### config.mk
export PLATFORM = asap7
export DESIGN_NAME = pwm_dac_out
export DESIGN_NICKNAME = d
export VERILOG_FILES = /design/src/rtl/pwm_dac_pkg.sv /design/src/rtl/pwm_dac_out_fifo.sv /design/src/rtl/pwm_dac_out.sv
export SDC_FILE = /design/constraint.sdc
export NUM_CORES = 1
export LEC_CHECK = 0
export BUFFER_PORTS_ARGS = -buffer_cell BUFx2_ASAP7_75t_R
export CORE_MARGIN = 2
export CORE_UTILIZATION = 26
export CORNER = WC
export DETAILED_ROUTE_END_ITERATION = 7
export GPL_ROUTABILITY_DRIVEN = 0
export PLACE_DENSITY_LB_ADDON = 0.25
export SLEW_MARGIN = 20
export SYNTH_ARGS = -nofsm -noshare
export SYNTH_HDL_FRONTEND = slang
export SYNTH_SLANG_ARGS = --single-unit
export TNS_END_PERCENT = 5
### constraint.sdc
# times in ps, capacitances in fF
create_clock -name clk -period 635 [get_ports clk]
set_input_delay 127 -clock clk [delete_from_list [all_inputs] [get_ports clk]]
set_output_delay 127 -clock clk [all_outputs]
set_load 5 [all_outputs]
### src/rtl/pwm_dac_pkg.sv
// rtl/pwm_dac_pkg.sv - state encoding, mid-scale and dither LFSR constants for pwm_dac_out
package pwm_dac_pkg;

  typedef enum logic [1:0] {
    MUTED     = 2'd0,
    RAMP_UP   = 2'd1,
    PLAYING   = 2'd2,
    RAMP_DOWN = 2'd3
  } dac_state_e;

  localparam int MID_SCALE      = 'h800;
  localparam int MID_SCALE_BITS = 12;

  localparam logic [15:0] LFSR_SEED = 16'hACE1;
  // Taps 16,14,13,11 expressed as bit positions 15,13,12,10
  localparam logic [15:0] LFSR_TAPS = 16'hB400;

  function automatic int mid_scale_for(input int bits);
    if (bits >= MID_SCALE_BITS) return MID_SCALE << (bits - MID_SCALE_BITS);
    return MID_SCALE >> (MID_SCALE_BITS - bits);
  endfunction

  function automatic logic [15:0] lfsr_step(input logic [15:0] s);
    return {s[14:0], ^(s & LFSR_TAPS)};
  endfunction

endpackage

### src/rtl/pwm_dac_out_fifo.sv
// rtl/pwm_dac_out_fifo.sv - sample_fifo: power-of-two sample buffer with flush; pops on empty are ignored
module sample_fifo #(
  parameter int WIDTH = 12,
  parameter int DEPTH = 4
) (
  input  logic             clk,
  input  logic             rst,
  input  logic             push,
  input  logic [WIDTH-1:0] wdata,
  input  logic             pop,
  input  logic             flush,
  output logic [WIDTH-1:0] rdata,
  output logic             full,
  output logic             empty
);

  localparam int AW = $clog2(DEPTH);

  logic [AW:0]      wr_q, wr_d, rd_q, rd_d;
  logic [WIDTH-1:0] mem_q [DEPTH];
  logic             do_push, do_pop;

  assign empty   = (wr_q == rd_q);
  assign full    = (wr_q[AW] != rd_q[AW]) && (wr_q[AW-1:0] == rd_q[AW-1:0]);
  assign do_push = push & ~full & ~flush;
  assign do_pop  = pop & ~empty & ~flush;
  assign rdata   = mem_q[rd_q[AW-1:0]];

  always_comb begin
    wr_d = wr_q + (AW+1)'(do_push);
    rd_d = rd_q + (AW+1)'(do_pop);
    if (flush) begin
      wr_d = '0;
      rd_d = '0;
    end
  end

  always_ff @(posedge clk or negedge rst) begin
    if (!rst) begin
      wr_q <= '0;
      rd_q <= '0;
    end else begin
      wr_q <= wr_d;
      rd_q <= rd_d;
    end
  end

  always_ff @(posedge clk) begin
    if (do_push) mem_q[wr_q[AW-1:0]] <= wdata;
  end

endmodule

### src/rtl/pwm_dac_out.sv
// rtl/pwm_dac_out.sv - PWM audio DAC with sample FIFO and mute ramps
// Optional PWM_DAC_DITHER_EN adds 2-bit LFSR dither to played samples.
module pwm_dac_out
  import pwm_dac_pkg::*;
#(
  parameter int PWM_BITS   = 12,
  parameter int FIFO_DEPTH = 4,
  parameter int RAMP_STEP  = 64
) (
  input  logic                clk,
  input  logic                rst,
  input  logic [PWM_BITS-1:0] sample_in,
  input  logic                sample_valid,
  output logic                sample_ready,
  input  logic                enable,
  input  logic                clear_underflow,
  output logic                pwm_out,
  output logic                sample_tick,
  output logic                underflow
);

  localparam logic [PWM_BITS-1:0] MID     = PWM_BITS'(mid_scale_for(PWM_BITS));
  localparam logic [PWM_BITS-1:0] STEP    = PWM_BITS'(RAMP_STEP);
  localparam logic [PWM_BITS-1:0] CNT_MAX = '1;

  dac_state_e          state_q, state_d;
  logic [PWM_BITS-1:0] cnt_q, cnt_d;
  logic [PWM_BITS-1:0] duty_q, duty_d;
  logic                pwm_q, pwm_d;
  logic                tick_q, tick_d;
  logic                uflow_q, uflow_d;
  logic                live_q;

  logic                wrap, pop, uflow_set;
  logic                fifo_push, fifo_full, fifo_empty;
  logic [PWM_BITS-1:0] fifo_head, play_sample;
  logic [PWM_BITS:0]   up_sum;

  assign wrap         = (cnt_q == CNT_MAX);
  // live_q holds ready low until the first edge after reset release
  assign sample_ready = live_q & ~fifo_full;
  assign fifo_push    = sample_valid & sample_ready;
  assign up_sum       = {1'b0, duty_q} + {1'b0, STEP};

  assign pwm_out     = pwm_q;
  assign sample_tick = tick_q;
  assign underflow   = uflow_q;

  sample_fifo #(
    .WIDTH(PWM_BITS),
    .DEPTH(FIFO_DEPTH)
  ) u_fifo (
    .clk  (clk),
    .rst  (rst),
    .push (fifo_push),
    .wdata(sample_in),
    .pop  (pop),
    .flush(state_q == MUTED),
    .rdata(fifo_head),
    .full (fifo_full),
    .empty(fifo_empty)
  );

`ifdef PWM_DAC_DITHER_EN
  logic [15:0]       lfsr_q, lfsr_d;
  logic [PWM_BITS:0] dith_sum;

  assign lfsr_d      = wrap ? lfsr_step(lfsr_q) : lfsr_q;
  assign dith_sum    = {1'b0, fifo_head} + (PWM_BITS+1)'(lfsr_q[1:0]);
  assign play_sample = dith_sum[PWM_BITS] ? '1 : dith_sum[PWM_BITS-1:0];

  always_ff @(posedge clk or negedge rst) begin
    if (!rst) lfsr_q <= LFSR_SEED;
    else      lfsr_q <= lfsr_d;
  end
`else
  assign play_sample = fifo_head;
`endif

  always_comb begin
    state_d   = state_q;
    duty_d    = duty_q;
    pop       = 1'b0;
    uflow_set = 1'b0;
    cnt_d     = cnt_q + 1'b1;
    tick_d    = wrap;
    if (wrap) begin
      unique case (state_q)
        MUTED: begin
          duty_d = '0;
          if (enable) state_d = RAMP_UP;
        end
        RAMP_UP: begin
          if (!enable) begin
            state_d = RAMP_DOWN;
          end else if (duty_q >= MID) begin
            duty_d  = MID;
            state_d = PLAYING;
          end else begin
            duty_d = (up_sum >= {1'b0, MID}) ? MID : up_sum[PWM_BITS-1:0];
          end
        end
        PLAYING: begin
          if (!enable) begin
            state_d = RAMP_DOWN;
          end else if (!fifo_empty) begin
            pop    = 1'b1;
            duty_d = play_sample;
          end else begin
            uflow_set = 1'b1;
          end
        end
        RAMP_DOWN: begin
          if (enable) begin
            state_d = RAMP_UP;
          end else if (duty_q <= STEP) begin
            duty_d  = '0;
            state_d = MUTED;
          end else begin
            duty_d = duty_q - STEP;
          end
        end
        default: state_d = MUTED;
      endcase
    end
    // A set on the same cycle as a clear wins
    uflow_d = uflow_set | (uflow_q & ~clear_underflow);
    pwm_d   = (cnt_d < duty_d);
  end

  always_ff @(posedge clk or negedge rst) begin
    if (!rst) begin
      state_q <= MUTED;
      cnt_q   <= '0;
      duty_q  <= '0;
      pwm_q   <= 1'b0;
      tick_q  <= 1'b0;
      uflow_q <= 1'b0;
      live_q  <= 1'b0;
    end else begin
      state_q <= state_d;
      cnt_q   <= cnt_d;
      duty_q  <= duty_d;
      pwm_q   <= pwm_d;
      tick_q  <= tick_d;
      uflow_q <= uflow_d;
      live_q  <= 1'b1;
    end
  end

endmodule

==> impl_metrics.py, run 1 <==
metrics = {
    "timing": {
        "fin_crit_ps": 626,
        "grt_setup_unrepaired": "true",
        "setup_viol": 0,
        "whs_ps": 46.7,
        "slew_headroom_pct": 45.8,
        "setup_slack_ps": 9.14,
        "fin_worst_skew_ps": 7.92,
        "worstMarginPinSlew_ps": 174,
        "fmaxAchievable_ghz": 1.60,
        "drv_slew": 0,
        "hold_viol_final": 0,
        "period_share_pct": 98.6,
    },
    "placement": {
        "post-place-cells": 706,
        "placed_cell_area_um2": 78.1,
        "dp_hpwl_mm": 1.08,
        "numPortBuffers": 20,
        "post-place-ws_ps": -6.18,
    },
    "power": {
        "p_comb_share_pct": 31.7,
        "p_clk_share_pct": 22.6,
        "p_seq_share_pct": 45.8,
        "p_switching_uw": 125,
        "p_per_area_nw_per_um2": 5350,
        "max-vdd-ir-drop_mv": 1.53,
        "p_int_uw": 308,
        "p_leak_uw": 0.972,
        "p_sw_share_pct": 28.8,
    },
    "final_layout": {
        "stdcell_area_um2": 81.3,
        "diodes": 0,
        "register_area_um2": 27.6,
        "finalNonFillerCells": 728,
        "fin_nets": 620,
        "fill_cells": 1212,
        "multiInputGateArea_um2": 37.3,
        "area_growth_syn_to_layout_pct": 16.6,
        "final_layout_size_suffix_gt1_share_pct": 43.6,
        "final_util_pct": 30.8,
    },
    "worst_setup_path": {
        "r2r-start": "u_fifo.rd_q[0]",
        "critPathLaunchType": "flip-flop",
        "critPathMaxStageDelay_ps": 122,
        "crit_path_start": "u_fifo.rd_q[0]",
        "path_common_cell": "OA211x2",
        "crit_path_top_delay_cell": "DFFASRHQNx1",
        "cp_max_fo": 7,
        "arrival_ps": 717,
        "end_kind": "flip-flop",
        "cp_cell_sequence": "BUFx3, BUFx6f, OA211x2, OR3x1, OA211x2, OA31x2, OR4x1, AO221x1, OR4x1, OA211x2",
        "rrSetupSlack_ps": 9,
        "crit_required_ps": 726,
        "criticalPathCategory": "flip-flop to flip-flop",
    },
    "grt": {
        "grt_usage_pct": 4.28,
        "grt_overflow": 0,
        "grt_pass1_wl_mm": 2.28,
        "grt_pass1_vias": 4460,
        "grt_max_degree": 25,
    },
    "routing": {
        "drc": 0,
        "wl_per_cell_um": 1.97,
        "routed_via_density": 6.55,
        "detail-route-antenna-nets": 0,
        "via_count": 4771,
        "drt_iter0_markers": 75,
        "dr.pass1.iters": 4,
        "routed_wl_mm": 1.43,
    },
    "logic_synthesis": {
        "seq_area_frac_synth_pct": 39.6,
        "ys_ff_latch": 84,
        "ys_async_sr_fraction_pct": 42.9,
        "synth_comb_area_leader": "compound AO/OA/AOI/OAI gates",
        "syn_inst": 508,
        "synth_top_area_cell": "DFFHQNx1",
        "syn-cell-area_um2": 69.8,
        "dominantRegCellSynth": "DFFHQNx1",
        "synth_top_area_share_pct": 20.1,
        "yosysUniqueCellTypes": 41,
        "synth_xor_xnor_area_share_pct": 4.83,
        "synthAdderAreaFrac_pct": 0.188,
        "ys_warn_count": 1,
        "synthSimpleGateAreaFrac_pct": 22.3,
        "synth.avg_cell_area_um2": 0.137,
        "synth_area_leaders": "DFFHQNx1 (20%), DFFASRHQNx1 (20%), NAND2x1 (9.3%)",
        "synth_compound_area_share_pct": 26.1,
    },
    "clocking": {
        "numCtsBuffers": 9,
        "clockBufferDepth": 2,
        "clkTransAtPathRegs_ps": 46,
        "htreeDepth": 3,
        "clk_latency_ps": 98,
        "clkSinkCount": 84,
        "cts-root-buf": "BUFx4",
        "hold_buffers": 0,
        "cts_tree": "done",
    },
    "job": {
        "drv_cap": 0,
    },
    "die": {
        "num_io_pins": 21,
        "start_util_pct": 26.4,
        "die_h_um": 20.4,
        "dieArea_um2": 415,
        "die_w_um": 20.4,
        "core-area_um2": 264,
        "fp-row-count": 60,
    },
    "hold_path": {
        "min_path_type": "input port to async pin",
    },
    "outcome": {
        "status": "completed",
    },
}
## kinds of logic after synthesis
kind of cell | after synthesis
compound gates | 154
xor+xnor | 21
fa+ha+maj | 1
buf+inv | 78
flops | 84
other cells | 1
simple gates | 169
## registers in the layout, summed over array words and instances (netlist names)
register,count
cnt_q,12
underflow,1
u_fifo.rd_q,3
live_q,1
sample_tick,1
u_fifo.mem_q,48
duty_q,12
state_q,2
pwm_out,1
u_fifo.wr_q,3
## final timing paths
kind,end,cells past startpoint
worst max-delay path,pwm_out,10
worst min-delay path,sample_tick,1
worst max register to register,pwm_out,10
worst min register to register,duty_q[5],1
max in group asynchronous,cnt_q[6],2
min in group clk,underflow,3
## worst max-delay path, delay by kind of cell, from the launching register on
family | cells | cell delay (ps)
and+or+nand+nor | 3 | 162
buffers and inverters | 2 | 72
DFF | 1 | 122
AOI/OAI and AO/OA | 5 | 263
## per-layer routing
layer,up-vias,wire [µm],track usage [%]
M7,-,0,0
M6,0,0,0
M5,0,30,1.09
M4,21,82,1.40
M3,149,699,8.49
M2,2711,621,9.86
M1,1890,-,-
## timing repair
item                                    4_1_cts  5_1_grt
cloned                                        0        0
pin swaps                                     4        5
setup buffers                                 0        6
endpoints found under the setup margin        1        1
resized for setup                             1        2
## power by group through the flow
stage | Combinational [µW] | Sequential, µW | Clock (µW)
after floorplan | 125 | 201 | 0
after global placement | 137 | 203 | 0
after detailed placement | 138 | 204 | 0
after CTS | 138 | 199 | 100
after global routing | 145 | 201 | 105
final | 138 | 199 | 98.1
## Yosys cell counts, types with 2 or more instances
master and count:
AND2x2 24, OAI21x1 4, XNOR2x2 12, AO31x2 4, OR3x1 12, DFFHQNx1 48, INVx1 41, AOI21x1 6
AO32x1 6, OA31x2 7, AO22x1 3, AND3x1 14, AOI221x1 2, OA21x2 61, OAI22x1 5, BUFx6f 4
AOI211x1 2, OA211x2 17, OR2x2 16, XOR2x2 9, AO221x1 4, OR2x4 2, AO21x1 27, AND4x1 4
NOR2x1 6, NOR3x1 2, DFFASRHQNx1 36, BUFx2 32, OR5x2 2, OR4x1 7, OA22x2 5, NAND2x1 74
NAND3x1 2
## per-stage QoR
stage	setup TNS [ps]	total power [µW]
detailed placement	-6.18	341
global placement	-1.64	340
finish	0	435
CTS	0	438
floorplan	-53.4	326
global route	-6.60	452
## cell usage in the layout, fill, tap and decap left out, types with 3 or more instances in the layout
| master | Yosys | final |
|---|---|---|
| AND2x2 | 24 | 24 |
| AND3x1 | 14 | 14 |
| AND4x1 | 4 | 3 |
| AO21x1 | 27 | 26 |
| AO221x1 | 4 | 4 |
| AO22x1 | 3 | 3 |
| AO31x2 | 4 | 4 |
| AO32x1 | 6 | 6 |
| AOI21x1 | 6 | 6 |
| BUFx2 | 32 | 72 |
| BUFx3 | 1 | 7 |
| BUFx4 | 0 | 9 |
| BUFx6f | 4 | 6 |
| DFFASRHQNx1 | 36 | 36 |
| DFFHQNx1 | 48 | 48 |
| INVx1 | 41 | 41 |
| NAND2x1 | 74 | 74 |
| NOR2x1 | 6 | 6 |
| OA211x2 | 17 | 17 |
| OA21x2 | 61 | 61 |
| OA22x2 | 5 | 5 |
| OA31x2 | 7 | 7 |
| OAI21x1 | 4 | 4 |
| OAI22x1 | 5 | 5 |
| OR2x2 | 16 | 16 |
| OR3x1 | 12 | 12 |
| OR4x1 | 7 | 7 |
| TIEHIx1 | 1 | 37 |
| XNOR2x2 | 12 | 12 |
| XOR2x2 | 9 | 9 |
## final cells by class
class / count / share of cell area [%]
inverters: 41 / 2.21
flip-flops and latches: 84 / 34.0
multi-input cells: 345 / 45.9
clock inverters: 5 / 1.13
tie cells: 37 / 1.99
well taps: 120 / 4.30
clock buffers: 11 / 2.21
repair buffers: 85 / 8.29
No activity file was read; power rests on OpenSTA's default activity.
==> run 2, diff against run 1 <==
CORE_MARGIN = unset   (was 2)
CORE_UTILIZATION = 65   (was 26)
clock period = 740 ps   (was 635 ps; I/O delays follow)
==> impl_metrics.py, run 2 (synthesized netlist as in run 1, its figures left out) <==
metrics = {
    "grt": {
        "grt_usage_pct": 9.78,
        "grt_pass1_vias": 4185,
        "grt_max_degree": 37,
        "grt_pass1_wl_mm": 1.95,
        "grt_overflow": 0,
    },
    "worst_setup_path": {
        "end_kind": "flip-flop",
        "r2r_end": "pwm_out",
        "r2r-start": "cnt_q[1]",
        "critPathLaunchType": "flip-flop",
        "crit_required_ps": 844,
        "arrival_ps": 800,
        "crit_path_top_delay_cell": "DFFASRHQNx1",
        "path_common_cell": "OR4x1",
        "cp_cell_sequence": "OR4x2, OR4x1, AO21x1, AO32x1, OA31x2, OR2x2, AO221x1, OR4x1, OA211x2",
        "cp_top_family": "compound AO/OA/AOI/OAI gates",
        "worst_r2r_path_depth": 9,
        "criticalPathCategory": "flip-flop to flip-flop",
        "cp_max_fo": 8,
        "critPathMaxStageDelay_ps": 131,
        "path_buf_inv": 0,
        "rrSetupSlack_ps": 45,
    },
    "power": {
        "max-vdd-ir-drop_mv": 2.06,
        "p_total_uw": 354,
        "p_leak_uw": 0.861,
        "p_per_area_nw_per_um2": 4670,
    },
    "timing": {
        "setup_tns_ps": 0,
        "hold_viol_final": 0,
        "period_share_pct": 94.0,
        "drv_slew": 0,
        "grt_setup_unrepaired": "false",
        "slew_headroom_pct": 40.8,
        "worstMarginPinSlew_ps": 189,
        "setup_viol": 0,
        "fin_worst_skew_ps": 12.4,
        "fin_crit_ps": 695,
        "fmaxAchievable_ghz": 1.44,
    },
    "final_layout": {
        "fin_nets": 573,
        "largest_reg_flops": 48,
        "diodes": 0,
        "final_layout_size_suffix_gt1_share_pct": 38.5,
        "area_growth_syn_to_layout_pct": 8.59,
        "mostFrequentLayoutCells": "NAND2x1 (74), OA21x2 (61), DFFHQNx1 (48)",
        "final_common_cell": "NAND2x1",
    },
    "die": {
        "dieArea_um2": 153,
        "fp-row-count": 38,
        "num_io_pins": 21,
        "die_w_um": 12.4,
        "die_h_um": 12.4,
        "core-area_um2": 106,
        "start_util_pct": 65.9,
    },
    "placement": {
        "dp_hpwl_um": 853,
        "numPortBuffers": 20,
    },
    "routing": {
        "dr.pass1.iters": 4,
        "wl_per_cell_um": 1.85,
        "routed_wl_mm": 1.18,
        "drc": 0,
        "drt_iter0_markers": 118,
        "routed_via_density": 7.11,
        "via_count": 4530,
        "detail-route-antenna-nets": 0,
    },
    "clocking": {
        "clk_latency_ps": 105,
        "clkSinkCount": 84,
        "cts_tree": "done",
        "hold_buffers": 0,
        "cts-resized-gates": 0,
        "numCtsBuffers": 9,
        "cts-root-buf": "BUFx2",
        "clkTransAtPathRegs_ps": 73,
        "htreeDepth": 3,
        "clockBufferDepth": 2,
        "cts_setup_buffers": 0,
    },
    "hold_path": {
        "min_path_type": "input port to async pin",
    },
    "outcome": {
        "status": "completed",
    },
    "job": {
        "drv_cap": 0,
    },
}
-- run 2: changes by cell type in the layout (fill, tap and decap cells not counted) --
cell,previous run,this run
AND4x1,3,4
BUFx6f,6,1
AO21x1,26,27
INVx4,0,1
AO21x2,1,0
BUFx10,0,2
AND4x2,1,0
BUFx3,7,0
BUFx24,2,1
BUFx4,9,0
BUFx2,72,44
-- run 2: stage by stage --
stage                     utilization, %  hold WS (ps)  cell area [µm²]  instances  worst slack (ps)
after floorplan                        -          79.6             71.3        544              48.7
final                               71.6          20.3             75.7        637              44.6
after detailed placement            69.2          85.7             73.2        619              47.8
after global routing                71.6          9.64             75.7        637              27.2
after global placement              69.2          88.1             73.2        619              57.2
after CTS                           71.2          62.0             75.3        635              43.5
-- run 2: area by class of cell --
type / count / area, µm²
multi-input cells: 345 / 37.3
fillers: 533 / 30.1
flip-flops and latches: 84 / 27.6
repair buffers: 38 / 3.11
well taps: 76 / 2.22
inverters: 41 / 1.79
tie cells: 37 / 1.62
clock buffers: 10 / 1.09
clock inverters: 6 / 1.01
-- run 2: metal layers --
| layer | global-route usage [%] | routed length [µm] |
|---|---|---|
| M2 | 22.2 | 447 |
| M3 | 20.3 | 608 |
| M4 | 2.09 | 94 |
| M5 | 3.12 | 31 |
| M6 | 0 | 0 |
| M7 | 0 | 0 |
-- run 2: how the worst max path moves through the flow --
stage | to | depth (start not counted) | startpoint
floorplan | pwm_out | 12 | cnt_q[1]
global placement | pwm_out | 11 | enable
detailed placement | pwm_out | 11 | enable
CTS | pwm_out | 9 | cnt_q[1]
global route | pwm_out | 9 | cnt_q[1]
finish | pwm_out | 9 | cnt_q[1]
-- run 2: report_power, final --
part / leakage (µW) / switching [µW] / internal, µW
clock: 0.0291 / 40.7 / 25.1
sequential: 0.240 / 22.5 / 148
combinational: 0.592 / 42.6 / 73.9
total: 0.861 / 106 / 247
==> run 3, diff against run 2 <==
ABC_AREA = 1   (was unset)
CORE_MARGIN = 0.5   (was unset)
==> impl_metrics.py, run 3 <==
metrics = {
    "logic_synthesis": {
        "synthAdderAreaFrac_pct": 0,
        "synth_top_area_share_pct": 17.8,
        "synth_xor_xnor_area_share_pct": 4.13,
        "synth_area_leaders": "DFFHQNx1 (18%), DFFASRHQNx1 (17%), NOR2x1 (9.6%)",
        "ys_warn_count": 1,
        "ys_async_sr_fraction_pct": 42.9,
        "synthSimpleGateAreaFrac_pct": 28.5,
        "synth_compound_area_share_pct": 23.9,
        "synth.avg_cell_area_um2": 0.130,
        "syn-cell-area_um2": 78.7,
        "yosysUniqueCellTypes": 40,
        "ys_ff_latch": 84,
        "synth_common_cells": "NOR2x1 (86), AO21x1 (81), INVx1 (62), NAND2x1 (55), OAI21x1 (49)",
        "synth_top_area_cell": "DFFHQNx1",
        "synth_comb_area_leader": "simple AND/OR/NAND/NOR gates",
        "synthMostInstantiatedCell": "NOR2x1",
        "syn_inst": 606,
        "dominantRegCellSynth": "DFFHQNx1",
        "seq_area_frac_synth_pct": 35.1,
    },
    "grt": {
        "grt_pass1_vias": 4767,
        "grt_busiest_layer": "M2",
        "grt_max_degree": 37,
        "m4_usage_pct": 2.12,
        "globalRoutem3Util_pct": 26.0,
        "grt_overflow": 0,
        "grt_usage_pct": 11.8,
        "grt_pass1_wl_mm": 2.24,
        "m2_usage_pct": 26.8,
    },
    "final_layout": {
        "register_area_um2": 27.6,
        "final_layout_size_suffix_gt1_share_pct": 19.3,
        "diodes": 0,
        "final_common_cell": "NOR2x1",
        "largest_reg_flops": 48,
        "mostFrequentLayoutCells": "NOR2x1 (86), AO21x1 (81), INVx1 (62)",
        "area_growth_syn_to_layout_pct": 6.67,
        "multiInputGateArea_um2": 44.5,
        "fin_nets": 669,
        "fill_cells": 633,
        "finalNonFillerCells": 737,
    },
    "worst_setup_path": {
        "end_kind": "flip-flop",
        "rrSetupSlack_ps": 75,
        "critPathLaunchType": "flip-flop",
        "criticalPathCategory": "flip-flop to flip-flop",
        "worst_r2r_path_depth": 13,
        "crit_required_ps": 812,
        "crit_path_top_delay_cell": "DFFASRHQNx1",
        "r2r-start": "cnt_q[0]",
        "cp_cell_sequence": "NOR3x2, NAND3x2, NOR3x2, NAND3x2, BUFx3, NAND2x2, INVx1, OAI21x1, NAND2x1, NOR2x1, NAND3x1, NOR2x1, NOR2x2",
        "arrival_ps": 737,
        "critPathMaxStageDelay_ps": 131,
        "cp_max_fo": 23,
        "r2r_end": "pwm_out",
    },
    "routing": {
        "detail-route-antenna-nets": 0,
        "drt_iter0_markers": 123,
        "dr.pass1.iters": 4,
        "routed_via_density": 6.79,
        "wl_per_cell_um": 1.80,
        "routed_wl_mm": 1.33,
        "drc": 0,
        "via_count": 5006,
    },
    "power": {
        "max-vdd-ir-drop_mv": 1.17,
        "p_leak_uw": 1.01,
        "p_per_area_nw_per_um2": 2110,
    },
    "job": {
        "drv_cap": 0,
    },
    "timing": {
        "grt_setup_unrepaired": "false",
        "drv_slew": 0,
        "worstMarginPinSlew_ps": 242,
        "setup_tns_ps": 0,
        "fin_crit_ps": 665,
        "slew_headroom_pct": 24.2,
        "period_share_pct": 89.9,
        "hold_viol_final": 0,
        "setup_viol": 0,
        "fmaxAchievable_ghz": 1.50,
        "fin_worst_skew_ps": 7.63,
    },
    "clocking": {
        "cts_tree": "done",
        "htreeDepth": 3,
        "cts-root-buf": "BUFx4",
        "clk_latency_ps": 95,
        "numCtsBuffers": 9,
        "cts-resized-gates": 0,
        "hold_buffers": 0,
        "clkSinkCount": 84,
        "clkTransAtPathRegs_ps": 42,
        "cts_setup_buffers": 0,
        "clockBufferDepth": 2,
    },
    "die": {
        "fp-row-count": 40,
        "dieArea_um2": 144,
        "num_io_pins": 21,
        "core-area_um2": 118,
        "die_h_um": 12.0,
        "die_w_um": 12.0,
        "start_util_pct": 66.5,
    },
    "placement": {
        "post-place-cells": 719,
        "dp_hpwl_um": 980,
        "numPortBuffers": 20,
    },
    "hold_path": {
        "min_path_type": "input port to async pin",
    },
    "outcome": {
        "status": "completed",
    },
}
run 3: cell count changes in the layout (fill, tap and decap cells not counted), moves of 13 or more:
cell | before | now
NOR2x1 | 6 | 86
AO21x1 | 27 | 81
OA21x2 | 61 | 7
OAI21x1 | 4 | 49
AOI21x1 | 6 | 34
INVx1 | 41 | 62
BUFx2 | 44 | 25
NAND2x1 | 74 | 55
OA211x2 | 17 | 0
OR2x2 | 16 | 3
run 3: worst max path at each step:
stage | depth (start not counted) | end | from
final | 13 | pwm_out | cnt_q[0]
after global routing | 13 | pwm_out | cnt_q[0]
after CTS | 13 | pwm_out | cnt_q[0]
after detailed placement | 13 | pwm_out | cnt_q[0]
after global placement | 12 | pwm_out | cnt_q[0]
after floorplan | 13 | pwm_out | enable
run 3: power breakdown:
part           internal [µW]  switching (µW)  total, µW  leakage, µW
sequential              89.6           0.129       90.0        0.242
clock                   38.7            37.4       76.1       0.0382
combinational           3.55            7.18       11.5        0.730
total                    132            44.7        178         1.01
run 3: critical path: cells and delay by family, from the launching register on:
| kind | cells | cell delay, ps |
|---|---|---|
| simple gates | 10 | 388 |
| flops | 1 | 131 |
| buf+inv | 2 | 98 |
| compound gates | 1 | 17 |
run 3: final cells by class:
class                      instances  share of cell area, %
multi-input combinational        418                   53.0
sequential                        84                   32.9
inverter                          73                   3.99
timing repair buffer              29                   2.88
tap                               80                   2.78
clock buffer                      13                   2.15
tie                               37                   1.93
clock inverter                     3                  0.347
run 3: cell families (layout without fill, tap and decap cells):
kind of cell           after synthesis  count (layout)
XOR/XNOR                            20              20
AND/OR/NAND/NOR                    218             218
AO/OA/AOI/OAI                      180             180
flip-flops                          84              84
other                                1              37
buffers and inverters              103             118
run 3: metrics by stage:
stage	hold WS, ps	setup slack, ps	power, µW	util, %	cell area [µm²]
finish	44.2	74.7	178	70.9	84.0
global route	37.5	44.7	182	70.9	84.0
CTS	81.4	80.3	177	70.6	83.6
detailed placement	98.0	80.7	104	68.8	81.5
global placement	97.1	93.2	104	68.8	81.5
floorplan	93.3	169	101	-	80.3
run 3: layer usage:
layer	part of all wire, %	routed length (µm)
M2	37	494
M3	55	733
M4	6.1	81
M5	1.3	17
M6	0	0
M7	0	0
